### config.mk
export PLATFORM = ihp-sg13g2
export DESIGN_NAME = id_ex_stage
export DESIGN_NICKNAME = d
export VERILOG_FILES = /design/src/rtl/id_ex_stage.sv
export SDC_FILE = /design/constraint.sdc
export NUM_CORES = 1
export LEC_CHECK = 0
export BUFFER_PORTS_ARGS = -buffer_cell sg13g2_buf_4
export CORE_MARGIN = 25
export CORE_UTILIZATION = 50
export CTS_BUF_LIST = sg13g2_buf_4 sg13g2_buf_8
export DETAILED_ROUTE_END_ITERATION = 8
export PLACE_DENSITY = 0.78
export SYNTH_ARGS = -nofsm -noshare
export SYNTH_HDL_FRONTEND = slang
export SYNTH_SLANG_ARGS = --single-unit
### constraint.sdc
create_clock -name clk -period 4.05 [get_ports clk]
set_input_delay 0.81 -clock clk [delete_from_list [all_inputs] [get_ports clk]]
set_output_delay 0.81 -clock clk [all_outputs]
set_load 0.05 [all_outputs]
### src/rtl/id_ex_stage.sv
// ID/EX pipeline stage: resolves forwarded operands at capture and buffers up to
// two instructions (main + skid) so the registered in_ready never stalls throughput.
module id_ex_stage #(
    parameter int WIDTH = 8,
    parameter int OPW   = 4,
    parameter int RAW   = 3
) (
    input  logic             clk,
    input  logic             rst,
    input  logic             in_valid,
    output logic             in_ready,
    input  logic [OPW-1:0]   in_op,
    input  logic [RAW-1:0]   in_rs,
    input  logic [RAW-1:0]   in_rt,
    input  logic [RAW-1:0]   in_rd,
    input  logic [WIDTH-1:0] rs_data,
    input  logic [WIDTH-1:0] rt_data,
    input  logic [WIDTH-1:0] in_imm,
    input  logic             in_use_imm,
    input  logic             fwd_ex_valid,
    input  logic [RAW-1:0]   fwd_ex_rd,
    input  logic [WIDTH-1:0] fwd_ex_data,
    input  logic             fwd_wb_valid,
    input  logic [RAW-1:0]   fwd_wb_rd,
    input  logic [WIDTH-1:0] fwd_wb_data,
    input  logic             flush,
    output logic             out_valid,
    input  logic             out_ready,
    output logic [OPW-1:0]   out_op,
    output logic [WIDTH-1:0] out_a,
    output logic [WIDTH-1:0] out_b,
    output logic [RAW-1:0]   out_rd
);

    typedef enum logic [1:0] {
        EMPTY,
        ONE,
        FULL
    } state_t;

    typedef struct packed {
        logic [OPW-1:0]   op;
        logic [WIDTH-1:0] a;
        logic [WIDTH-1:0] b;
        logic [RAW-1:0]   rd;
    } entry_t;

    state_t state, state_next;
    entry_t main_q, main_next;
    entry_t skid_q, skid_next;
    entry_t incoming;
    logic [WIDTH-1:0] op_a, op_b;
    logic in_xfer, out_xfer;

    // Register 0 is hardwired zero; a nonzero source match implies a nonzero bypass rd.
    always_comb begin
        op_a = rs_data;
        if (in_rs == '0)
            op_a = '0;
        else if (fwd_ex_valid && fwd_ex_rd == in_rs)
            op_a = fwd_ex_data;
        else if (fwd_wb_valid && fwd_wb_rd == in_rs)
            op_a = fwd_wb_data;

        op_b = rt_data;
        if (in_use_imm)
            op_b = in_imm;
        else if (in_rt == '0)
            op_b = '0;
        else if (fwd_ex_valid && fwd_ex_rd == in_rt)
            op_b = fwd_ex_data;
        else if (fwd_wb_valid && fwd_wb_rd == in_rt)
            op_b = fwd_wb_data;
    end

    assign incoming = '{op: in_op, a: op_a, b: op_b, rd: in_rd};
    assign in_xfer  = in_valid & in_ready;
    assign out_xfer = out_valid & out_ready;

    always_comb begin
        state_next = state;
        main_next  = main_q;
        skid_next  = skid_q;
        if (flush) begin
            state_next = EMPTY;
        end else begin
            unique case (state)
                EMPTY: begin
                    if (in_xfer) begin
                        main_next  = incoming;
                        state_next = ONE;
                    end
                end
                ONE: begin
                    if (in_xfer && out_xfer) begin
                        main_next = incoming;
                    end else if (in_xfer) begin
                        skid_next  = incoming;
                        state_next = FULL;
                    end else if (out_xfer) begin
                        state_next = EMPTY;
                    end
                end
                FULL: begin
                    if (out_xfer) begin
                        main_next  = skid_q;
                        state_next = ONE;
                    end
                end
                default: state_next = EMPTY;
            endcase
        end
    end

    always_ff @(posedge clk or posedge rst) begin
        if (rst) begin
            state  <= EMPTY;
            main_q <= '0;
            skid_q <= '0;
        end else begin
            state  <= state_next;
            main_q <= main_next;
            skid_q <= skid_next;
        end
    end

    // Handshake flags decode straight from the state register, so both are registered.
    assign in_ready  = (state != FULL);
    assign out_valid = (state != EMPTY);
    assign out_op    = main_q.op;
    assign out_a     = main_q.a;
    assign out_b     = main_q.b;
    assign out_rd    = main_q.rd;

endmodule

==> qor.csv, run 1 <==
metric;value;unit
placementRows;26;
clk_latency;0.23;ns
antenna_found_initial;0;
arrival;1.04;ns
fin_crit;1.847;ns
synthTopCellsByArea;dfrbpq_1 (45%), mux2_1 (7.4%), nor4_1 (4.8%);
hold_buffers;0;
drt-initial-drc-count;192;
timing.final.crit_share;45.61;%
routed_wl;12970;um
dieArea;23040;sq um
globalplace.congestion;0.5884;
wl_metal3;6411;um
dieHeight;151.8;um
cts_max_level;3;
fin_cells;425;
setup_viol;0;
avgSynthCellArea;16.66;sq um
worst_path_largest_cell_delay;0.25;ns
p_per_area;194.1;nW/um^2
max_slew.worst_pin.slew;0.4613;ns
grt_max_degree;9;
numCtsBuffers;9;
fmax;541.4;MHz
final_core_utilization;67.34;%
postRouteAntennaNets;0;
synth_warnings;1;
syn2layout_area_growth;29.34;%
cts_resized;0;
clock_sinks;48;
path_cells;nor2b_1 > inv_1 > buf_4;
grt-ovfl-total;0;
core;9954;sq um
grt_pass1_vias;2934;
postCtsSetupRepairBufs;0;
final.setup_skew;0.003347;ns
cp_top_family;buffers and inverters;
status;finished, final reports clean;
holdWs;0.3039;ns
ys_seq_area_share;45.38;%
fin_nets;494;
synth.distinct_cells;26;
num_antenna_cells;0;
hold_violations;0;
clockBufferDepth;2;
slowest_stage;dfrbpq_1;
ys_seq_elements;48;
crit_path_start_kind;register;
root_buffer;buf_4;
io_pins;92;
syn_inst;311;
synth_common_cells;dfrbpq_1 (48), nor4_1 (23), mux2_1 (21), nand2b_1 (19), nor3_1 (19);
hpwl;11020;um
peakVddDrop;1.775;mV
rsz0062_at_grt;no;
die_x;151.8;um
clkTransAtPathRegs;0.05;ns
start_util;52.06;%
synth_top_cell_by_area;dfrbpq_1;
wl_metal2;6347;um
crit_type;reg2out;
dpl.cell_count;416;
max_slew_margin;81.60;%
cp_data_required_time;3.24;ns
portBuffers;91;
slew_violations;0;
hp-class;reg2reg;
drv_cap;0;
static-leakage-power;247.2;nW
top_layer;Metal4;
via_count;2748;
synth_top_area_share;45.38;%
post-route-drc-count;0;
fin_setup_tns;0;ns
dr_wl_metal4;209;um
n_tap_cell;0;
syn_nets;378;
cts_tree;built;
first_pass_iters;4;
yosysMostFrequentCell;dfrbpq_1;
ys.flop_type;dfrbpq_1;
drv_fanout;0;
path_max_fanout;8;
via_per_inst;6.466;
drive_gt1_share;24.24;%
post_drt_wl_per_cell;30.51;um
nFillCells;511;
path_buf_inv;2;
synthesis.area;5182;sq um
grt_use_total;7.645;%
grt_pass1_wl;20030;um
critPathCaptureType;primary output;
-- cells by family (layout without fill, tap and decap cells) --
| logic type | count (synthesis) | count (layout) | share of synthesized area, % |
|---|---|---|---|
| AND/OR/NAND/NOR | 126 | 126 | 23.50 |
| multiplexers | 21 | 21 | 7.354 |
| flip-flops | 48 | 48 | 45.38 |
| XOR/XNOR | 12 | 12 | 3.362 |
| AO/OA/AOI/OAI | 73 | 73 | 15.89 |
| buffers and inverters | 31 | 145 | 4.517 |
-- registers in the layout, indices dropped and copies added (netlist names) --
name    count
state       2
skid_q     23
out_a       8
out_rd      3
out_op      4
out_b       8
-- routing by layer --
layer / vias to the layer above / GRT usage [%]
Metal5: - / 0
Metal4: 0 / 0.01930
Metal2: 1273 / 17.73
Metal1: 1423 / -
Metal3: 52 / 13.27
-- cell usage in the layout, fill, tap and decap left out, drive strengths merged, types with 13 or more instances in the layout --
cell type / n
a22oi: 16
a21oi: 16
nor4: 23
a21o: 14
nand2b: 19
mux2: 21
nor3: 21
a221oi: 15
buf: 132
inv: 13
dfrbpq: 48
nand2: 18
-- per-stage QoR --
| stage | total power, mW | instance area (sq um) | setup slack (ns) |
|---|---|---|---|
| 2_1_floorplan | 0.9933 | 5182 | 2.193 |
| 3_3_place_gp | 1.121 | 6572 | 2.112 |
| 3_5_place_dp | 1.130 | 6572 | 2.111 |
| 4_1_cts | 1.309 | 6702 | 2.192 |
| 5_1_grt | 1.359 | 6702 | 2.087 |
| 6_report | 1.301 | 6702 | 2.203 |
-- final timing paths --
path / slack [ns] / end / start / cells past startpoint
min in group asynchronous: 0.86 / out_b[2] / rst / 2
max in group asynchronous: 2.64 / skid_q[17] / rst / 4
worst min register to register: 0.30 / skid_q[9] / skid_q[9] / 2
worst min-delay path: 0.30 / skid_q[9] / skid_q[9] / 2
worst max register to register: 2.41 / out_b[5] / state[1] / 6
worst max-delay path: 2.20 / in_ready / state[1] / 3
-- final cells by class --
cell class / count / area [sq um] / share of cell area (%)
flip-flops and latches: 48 / 2351 / 35.08
clock buffers: 9 / 130.6 / 1.949
repair buffers: 123 / 1553 / 23.17
multi-input cells: 232 / 2596 / 38.74
inverters: 13 / 70.76 / 1.056
-- worst reg2reg max path, stage by stage, from the launching register on --
cell      delay, ns
dfrbpq_1       0.25
nor2b_1        0.20
inv_1          0.20
nor3_1         0.41
buf_1          0.26
nor3_1         0.07
a221oi_1       0.10
-- report_power, final --
group          switching, mW  total (mW)  internal (mW)
clock                 0.0990       0.181         0.0817
sequential            0.0357       0.807          0.771
combinational          0.169       0.313          0.145
Note: power is estimated with default switching activity, not from simulation.
==> run 2, diff against run 1 <==
- clock period: 4.05 -> 1.7 ns (I/O delays scaled with it)
==> qor.csv, run 2 (same netlist as run 1, synthesis figures left out) <==
metric;value;unit;change
num_antenna_cells;0;;unchanged
drive_gt1_share;25.00;%;was 24.24%
cts_tree;built;;unchanged
clk_latency;0.23;ns;about the same
fin_cells;428;;was 425
drv_fanout;0;;unchanged
placementRows;26;;unchanged
layout_commonest_cell;buf_4;;unchanged
drt-initial-drc-count;210;;was 192
peakVddDrop;4.469;mV;was 1.775 mV
wl_metal3;6271;um;was 6411 um
wl_metal2;6435;um;was 6347 um
path_cells;nor2b_1 > inv_1 > buf_1 > buf_4;;was nor2b_1 > inv_1 > buf_4
slowest_stage;dfrbpq_1;;unchanged
cp_top_family;buffers and inverters;;unchanged
hold_violations;0;;unchanged
crit_type;reg2out;;unchanged
numCtsBuffers;9;;unchanged
antenna_found_initial;0;;unchanged
portBuffers;91;;unchanged
grt-ovfl-total;0;;unchanged
whs_endpoint;state[0];;was skid_q[9]
r2r-end;out_b[5];;unchanged
fmax;712.5;MHz;
static-leakage-power;249.0;nW;was 247.2 nW
core;9954;sq um;unchanged
hold_buffers;0;;unchanged
rsz0062_at_grt;no;;unchanged
dr_wl_metal4;417;um;was 209 um
worst_path_largest_cell_delay;0.26;ns;was 0.25 ns
nFillCells;492;;was 511
post-route-drc-count;0;;unchanged
clockBufferDepth;2;;unchanged
cts_resized;0;;unchanged
n_tap_cell;0;;unchanged
clock_sinks;48;;unchanged
dieHeight;151.8;um;unchanged
layout_common_cells;buf_4 (100), dfrbpq_1 (48), buf_1 (31), nor4_1 (23), mux2_1 (21);;was buf_4 (100), dfrbpq_1 (48), buf_1 (32), nor4_1 (23), mux2_1 (21)
path_buf_inv;3;;was 2
die_x;151.8;um;unchanged
timing.final.crit_share;82.56;%;
start_util;52.06;%;unchanged
via_count;2819;;was 2748
clkTransAtPathRegs;0.04;ns;was 0.05 ns
globalplace.congestion;0.5847;;was 0.5884
syn2layout_area_growth;29.90;%;was 29.34%
io_pins;92;;unchanged
fin_nets;497;;was 494
largest_register_ffs;23;;unchanged
fin_crit;1.404;ns;
status;finished, final reports clean;;unchanged
hold_path_depth;2;;unchanged
slew_violations;0;;unchanged
dieArea;23040;sq um;unchanged
r2r_setup_slack;0.35;ns;was 2.41 ns
critPathCaptureType;primary output;;unchanged
postCtsSetupRepairBufs;0;;unchanged
drv_cap;0;;unchanged
root_buffer;buf_4;;unchanged
cts_max_level;3;;unchanged
grt_use_total;7.721;%;was 7.645%
path_max_fanout;8;;unchanged
max_slew_margin;88.57;%;was 81.60%
routed_wl;13160;um;was 12970 um
pre_cts_slack;0.2147;ns;was 2.111 ns
crit_path_start_kind;register;;unchanged
max_slew.worst_pin.slew;0.2866;ns;was 0.4613 ns
post_drt_wl_per_cell;30.75;um;was 30.51 um
largest-register;skid_q;;unchanged
hpwl;11060;um;was 11020 um
first_pass_iters;4;;unchanged
timing.final.ws_setup;0.2965;ns;was 2.203 ns
via_per_inst;6.586;;was 6.466
setup_viol;0;;unchanged
reg2reg_from;state[1];;unchanged
fin_setup_tns;0;ns;unchanged
arrival;1.06;ns;was 1.04 ns
hp-class;in2reg;;was reg2reg
p_per_area;460.4;nW/um^2;was 194.1 nW/um^2
r2r_cells;7;;was 6
postRouteAntennaNets;0;;unchanged
cp_data_required_time;1.36;ns;was 3.24 ns
hold_start;flush;;was skid_q[9]
grt_pass1_vias;2943;;was 2934
dpl.cell_count;419;;was 416
grt_pass1_wl;20460;um;was 20030 um
final.setup_skew;0.004898;ns;was 0.003347 ns
grt_max_degree;9;;unchanged
-- run 2: how the worst max path moves through the flow --
stage               slack, ns    endpoint  cells past startpoint  startpoint
finish                   0.30    in_ready                      4    state[1]
global route             0.19    in_ready                      4    state[1]
detailed placement       0.21  skid_q[12]                      6   out_ready
CTS                      0.28    in_ready                      4    state[1]
floorplan                0.31    out_a[0]                      1         rst
global placement         0.31   out_rd[0]                      6   out_ready
-- run 2: stage by stage --
| step | util [%] | total power, mW | hold slack, ns | cell area [sq um] |
|---|---|---|---|---|
| global route | 67.63 | 3.223 | 0.2476 | 6731 |
| floorplan | - | 2.366 | 0.2624 | 5182 |
| CTS | 67.63 | 3.116 | 0.2553 | 6731 |
| detailed placement | 66.31 | 2.690 | 0.2761 | 6601 |
| finish | 67.63 | 3.099 | 0.2688 | 6731 |
| global placement | 66.31 | 2.666 | 0.2769 | 6601 |
-- run 2: worst reg2reg max path, stage delays in order, from the launching register on --
cell,delay (ns)
dfrbpq_1,0.26
nor2b_1,0.20
inv_1,0.07
buf_1,0.16
buf_1,0.20
nand2b_1,0.08
a22oi_1,0.08
a221oi_1,0.16
-- run 2: report_power, final --
group          internal [mW]  switching, mW  total (mW)
sequential              1.84         0.0809        1.92
clock                  0.195          0.236       0.430
combinational          0.346          0.405       0.751
total                   2.38          0.721        3.10
-- run 2: cell type report --
| cell class | instances | area [sq um] | area share (%) |
|---|---|---|---|
| Clock buffer | 9 | 130.6 | 1.941 |
| Inverter | 13 | 70.76 | 1.051 |
| Multi-Input combinational cell | 232 | 2596 | 38.57 |
| Sequential cell | 48 | 2351 | 34.93 |
| Timing Repair Buffer | 126 | 1582 | 23.50 |
-- run 2: metal layers --
layer	global-route usage (%)	share of wire, %	up-vias
Metal5	0	0.27	-
Metal4	0	3.2	3
Metal3	13.35	48	90
Metal2	18.00	49	1295
Metal1	-	-	1431
==> run 3, diff against run 2 <==
- ABC_AREA: unset -> 1
- CORE_UTILIZATION: 50 -> 49
- PLACE_DENSITY: 0.78 -> 0.79
- clock period: 1.7 -> 1.25 ns (I/O delays scaled with it)
==> qor.csv, run 3 <==
metric;value;unit;change
ys.flop_type;dfrbpq_1;;unchanged
grt_pass1_vias;2982;;was 2943
cts_tree;built;;unchanged
grt_pass1_wl;19480;um;was 20460 um
dieArea;23590;sq um;was 23040 sq um
synthesis.area;5258;sq um;was 5182 sq um
max_slew.worst_pin.slew;0.2229;ns;was 0.2866 ns
post-route-drc-count;0;;unchanged
rsz0062_at_grt;no;;unchanged
synthTopCellsByArea;dfrbpq_1 (45%), nand2_1 (16%), a21oi_1 (8.8%);;was dfrbpq_1 (45%), mux2_1 (7.4%), nor4_1 (4.8%)
drv_fanout;0;;unchanged
hold_buffers;0;;unchanged
ff_latch_area;2353;sq um;was 2351 sq um
grt_max_degree;9;;unchanged
timing.final.crit_share;91.67;%;
io_pins;92;;unchanged
largest_register_ffs;23;;unchanged
clkTransAtPathRegs;0.05;ns;was 0.04 ns
crit_type;reg2out;;unchanged
postCtsSetupRepairBufs;0;;unchanged
peakVddDrop;14.01;mV;was 4.469 mV
num_antenna_cells;0;;unchanged
cts_max_level;3;;unchanged
grt-ovfl-total;0;;unchanged
clk_latency;0.23;ns;about the same
final_area;6904;sq um;was 6731 sq um
via_per_inst;5.633;;was 6.586
clockBufferDepth;2;;unchanged
yosysMostFrequentCell;nand2_1;;was dfrbpq_1
r2r_setup_slack;0.15;ns;was 0.35 ns
timing.final.ws_setup;0.1041;ns;was 0.2965 ns
synth_top_area_share;44.72;%;was 45.38%
largest-register;skid_q;;unchanged
grt_use_total;7.369;%;was 7.721%
synth_warnings;1;;unchanged
path_max_fanout;8;;unchanged
final_core_utilization;65.85;%;was 67.63%
ys_seq_area_share;44.72;%;was 45.38%
avgSynthCellArea;12.98;sq um;was 16.66 sq um
reg2reg_from;state[1];;unchanged
numCtsBuffers;9;;unchanged
max_slew_margin;91.11;%;was 88.57%
r2r-end;out_op[0];;was out_b[5]
crit_path_start_kind;register;;unchanged
syn_inst;405;;was 311
dpl.cell_count;522;;was 419
clock_sinks;48;;unchanged
placementRows;27;;was 26
fin_setup_tns;0;ns;unchanged
hold_start;in_op[3];;was flush
hold_violations;0;;unchanged
whs_endpoint;skid_q[22];;was state[0]
fin_nets;600;;was 497
portBuffers;91;;unchanged
root_buffer;buf_4;;unchanged
holdWs;0.1866;ns;was 0.2688 ns
fin_cells;531;;was 428
hold_path_depth;3;;was 2
p_per_area;759.0;nW/um^2;was 460.4 nW/um^2
status;finished, final reports clean;;unchanged
antenna_found_initial;0;;unchanged
cp_data_required_time;1.00;ns;was 1.36 ns
hpwl;10610;um;was 11060 um
synth_common_cells;nand2_1 (116), a21oi_1 (51), dfrbpq_1 (48), nand3_1 (44), inv_1 (33);;was dfrbpq_1 (48), nor4_1 (23), mux2_1 (21), nand2b_1 (19), nor3_1 (19)
hp-class;in2reg;;unchanged
p_total;5.240;mW;was 3.099 mW
layout_common_cells;nand2_1 (116), buf_4 (101), a21oi_1 (51), dfrbpq_1 (47), nand3_1 (44);;was buf_4 (100), dfrbpq_1 (48), buf_1 (31), nor4_1 (23), mux2_1 (21)
final.setup_skew;0.01033;ns;was 0.004898 ns
layout_commonest_cell;nand2_1;;was buf_4
routed_wl;12500;um;was 13160 um
fin_crit;1.146;ns;
drv_cap;0;;unchanged
post_drt_wl_per_cell;23.53;um;was 30.75 um
pre_cts_slack;0.003133;ns;was 0.2147 ns
n_tap_cell;0;;unchanged
globalplace.congestion;0.5236;;was 0.5847
synth.distinct_cells;21;;was 26
synth_top_cell_by_area;dfrbpq_1;;unchanged
r2r_cells;10;;was 7
syn2layout_area_growth;31.30;%;was 29.90%
setup_viol;0;;unchanged
dieHeight;153.6;um;was 151.8 um
first_pass_iters;4;;unchanged
via_count;2991;;was 2819
die_x;153.6;um;was 151.8 um
syn_nets;472;;was 378
core;10480;sq um;was 9954 sq um
arrival;0.90;ns;was 1.06 ns
start_util;50.16;%;was 52.06%
placed_cell_area;6764;sq um;was 6601 sq um
fmax;872.7;MHz;
ys_seq_elements;48;;unchanged
drive_gt1_share;24.11;%;was 25.00%
multi_input_area;2555;sq um;was 2596 sq um
slew_violations;0;;unchanged
static-leakage-power;266.5;nW;was 249.0 nW
nFillCells;562;;was 492
critPathCaptureType;primary output;;unchanged
postRouteAntennaNets;0;;unchanged
drt-initial-drc-count;217;;was 210
## run 3: critical path: stages, from the launching register on
cell,delay [ns]
dfrbpq_2,0.20
inv_1,0.05
nor2_2,0.05
inv_4,0.05
buf_1,0.14
buf_4,0.16
## run 3: area by class of cell
class                   count  share of cell area [%]
clock buffers               9                   1.892
inverters                  38                   3.206
multi-input cells         303                   37.00
flip-flops and latches     48                   34.09
repair buffers            133                   23.81
## run 3: kinds of logic after synthesis
| family | Yosys count | share of synthesized area [%] |
|---|---|---|
| buffers and inverters | 54 | 6.763 |
| AO/OA/AOI/OAI | 78 | 13.60 |
| AND/OR/NAND/NOR | 220 | 33.54 |
| XOR/XNOR | 5 | 1.380 |
| flip-flops | 48 | 44.72 |
## run 3: repair_timing
action	CTS	global route
hold endpoints to repair	0	0
endpoints found under the setup margin	0	20
gates resized for setup	0	4
## run 3: how the worst max path moves through the flow
stage	startpoint	depth (start not counted)	endpoint	slack, ns
4_1_cts	state[1]	10	out_a[3]	0.05
3_3_place_gp	in_rt[2]	12	skid_q[4]	0.04
5_1_grt	state[1]	5	in_ready	0.02
3_5_place_dp	in_rt[2]	12	skid_q[3]	0.003
6_report	state[1]	5	in_ready	0.10
2_1_floorplan	in_rs[1]	9	out_a[0]	0.18
## run 3: report_power, final
part / internal [mW] / total [mW] / switching (mW)
combinational: 0.652 / 1.63 / 0.975
clock: 0.265 / 0.582 / 0.317
sequential: 2.84 / 3.03 / 0.187
total: 3.76 / 5.24 / 1.48
## run 3: per-layer routing
layer	vias to the layer above	part of all wire, %	routed length, um	track usage, %
Metal1	1596	-	-	-
Metal5	-	0	0	0
Metal4	0	2.8	356	0
Metal3	81	42	5255	10.84
Metal2	1314	55	6886	19.67
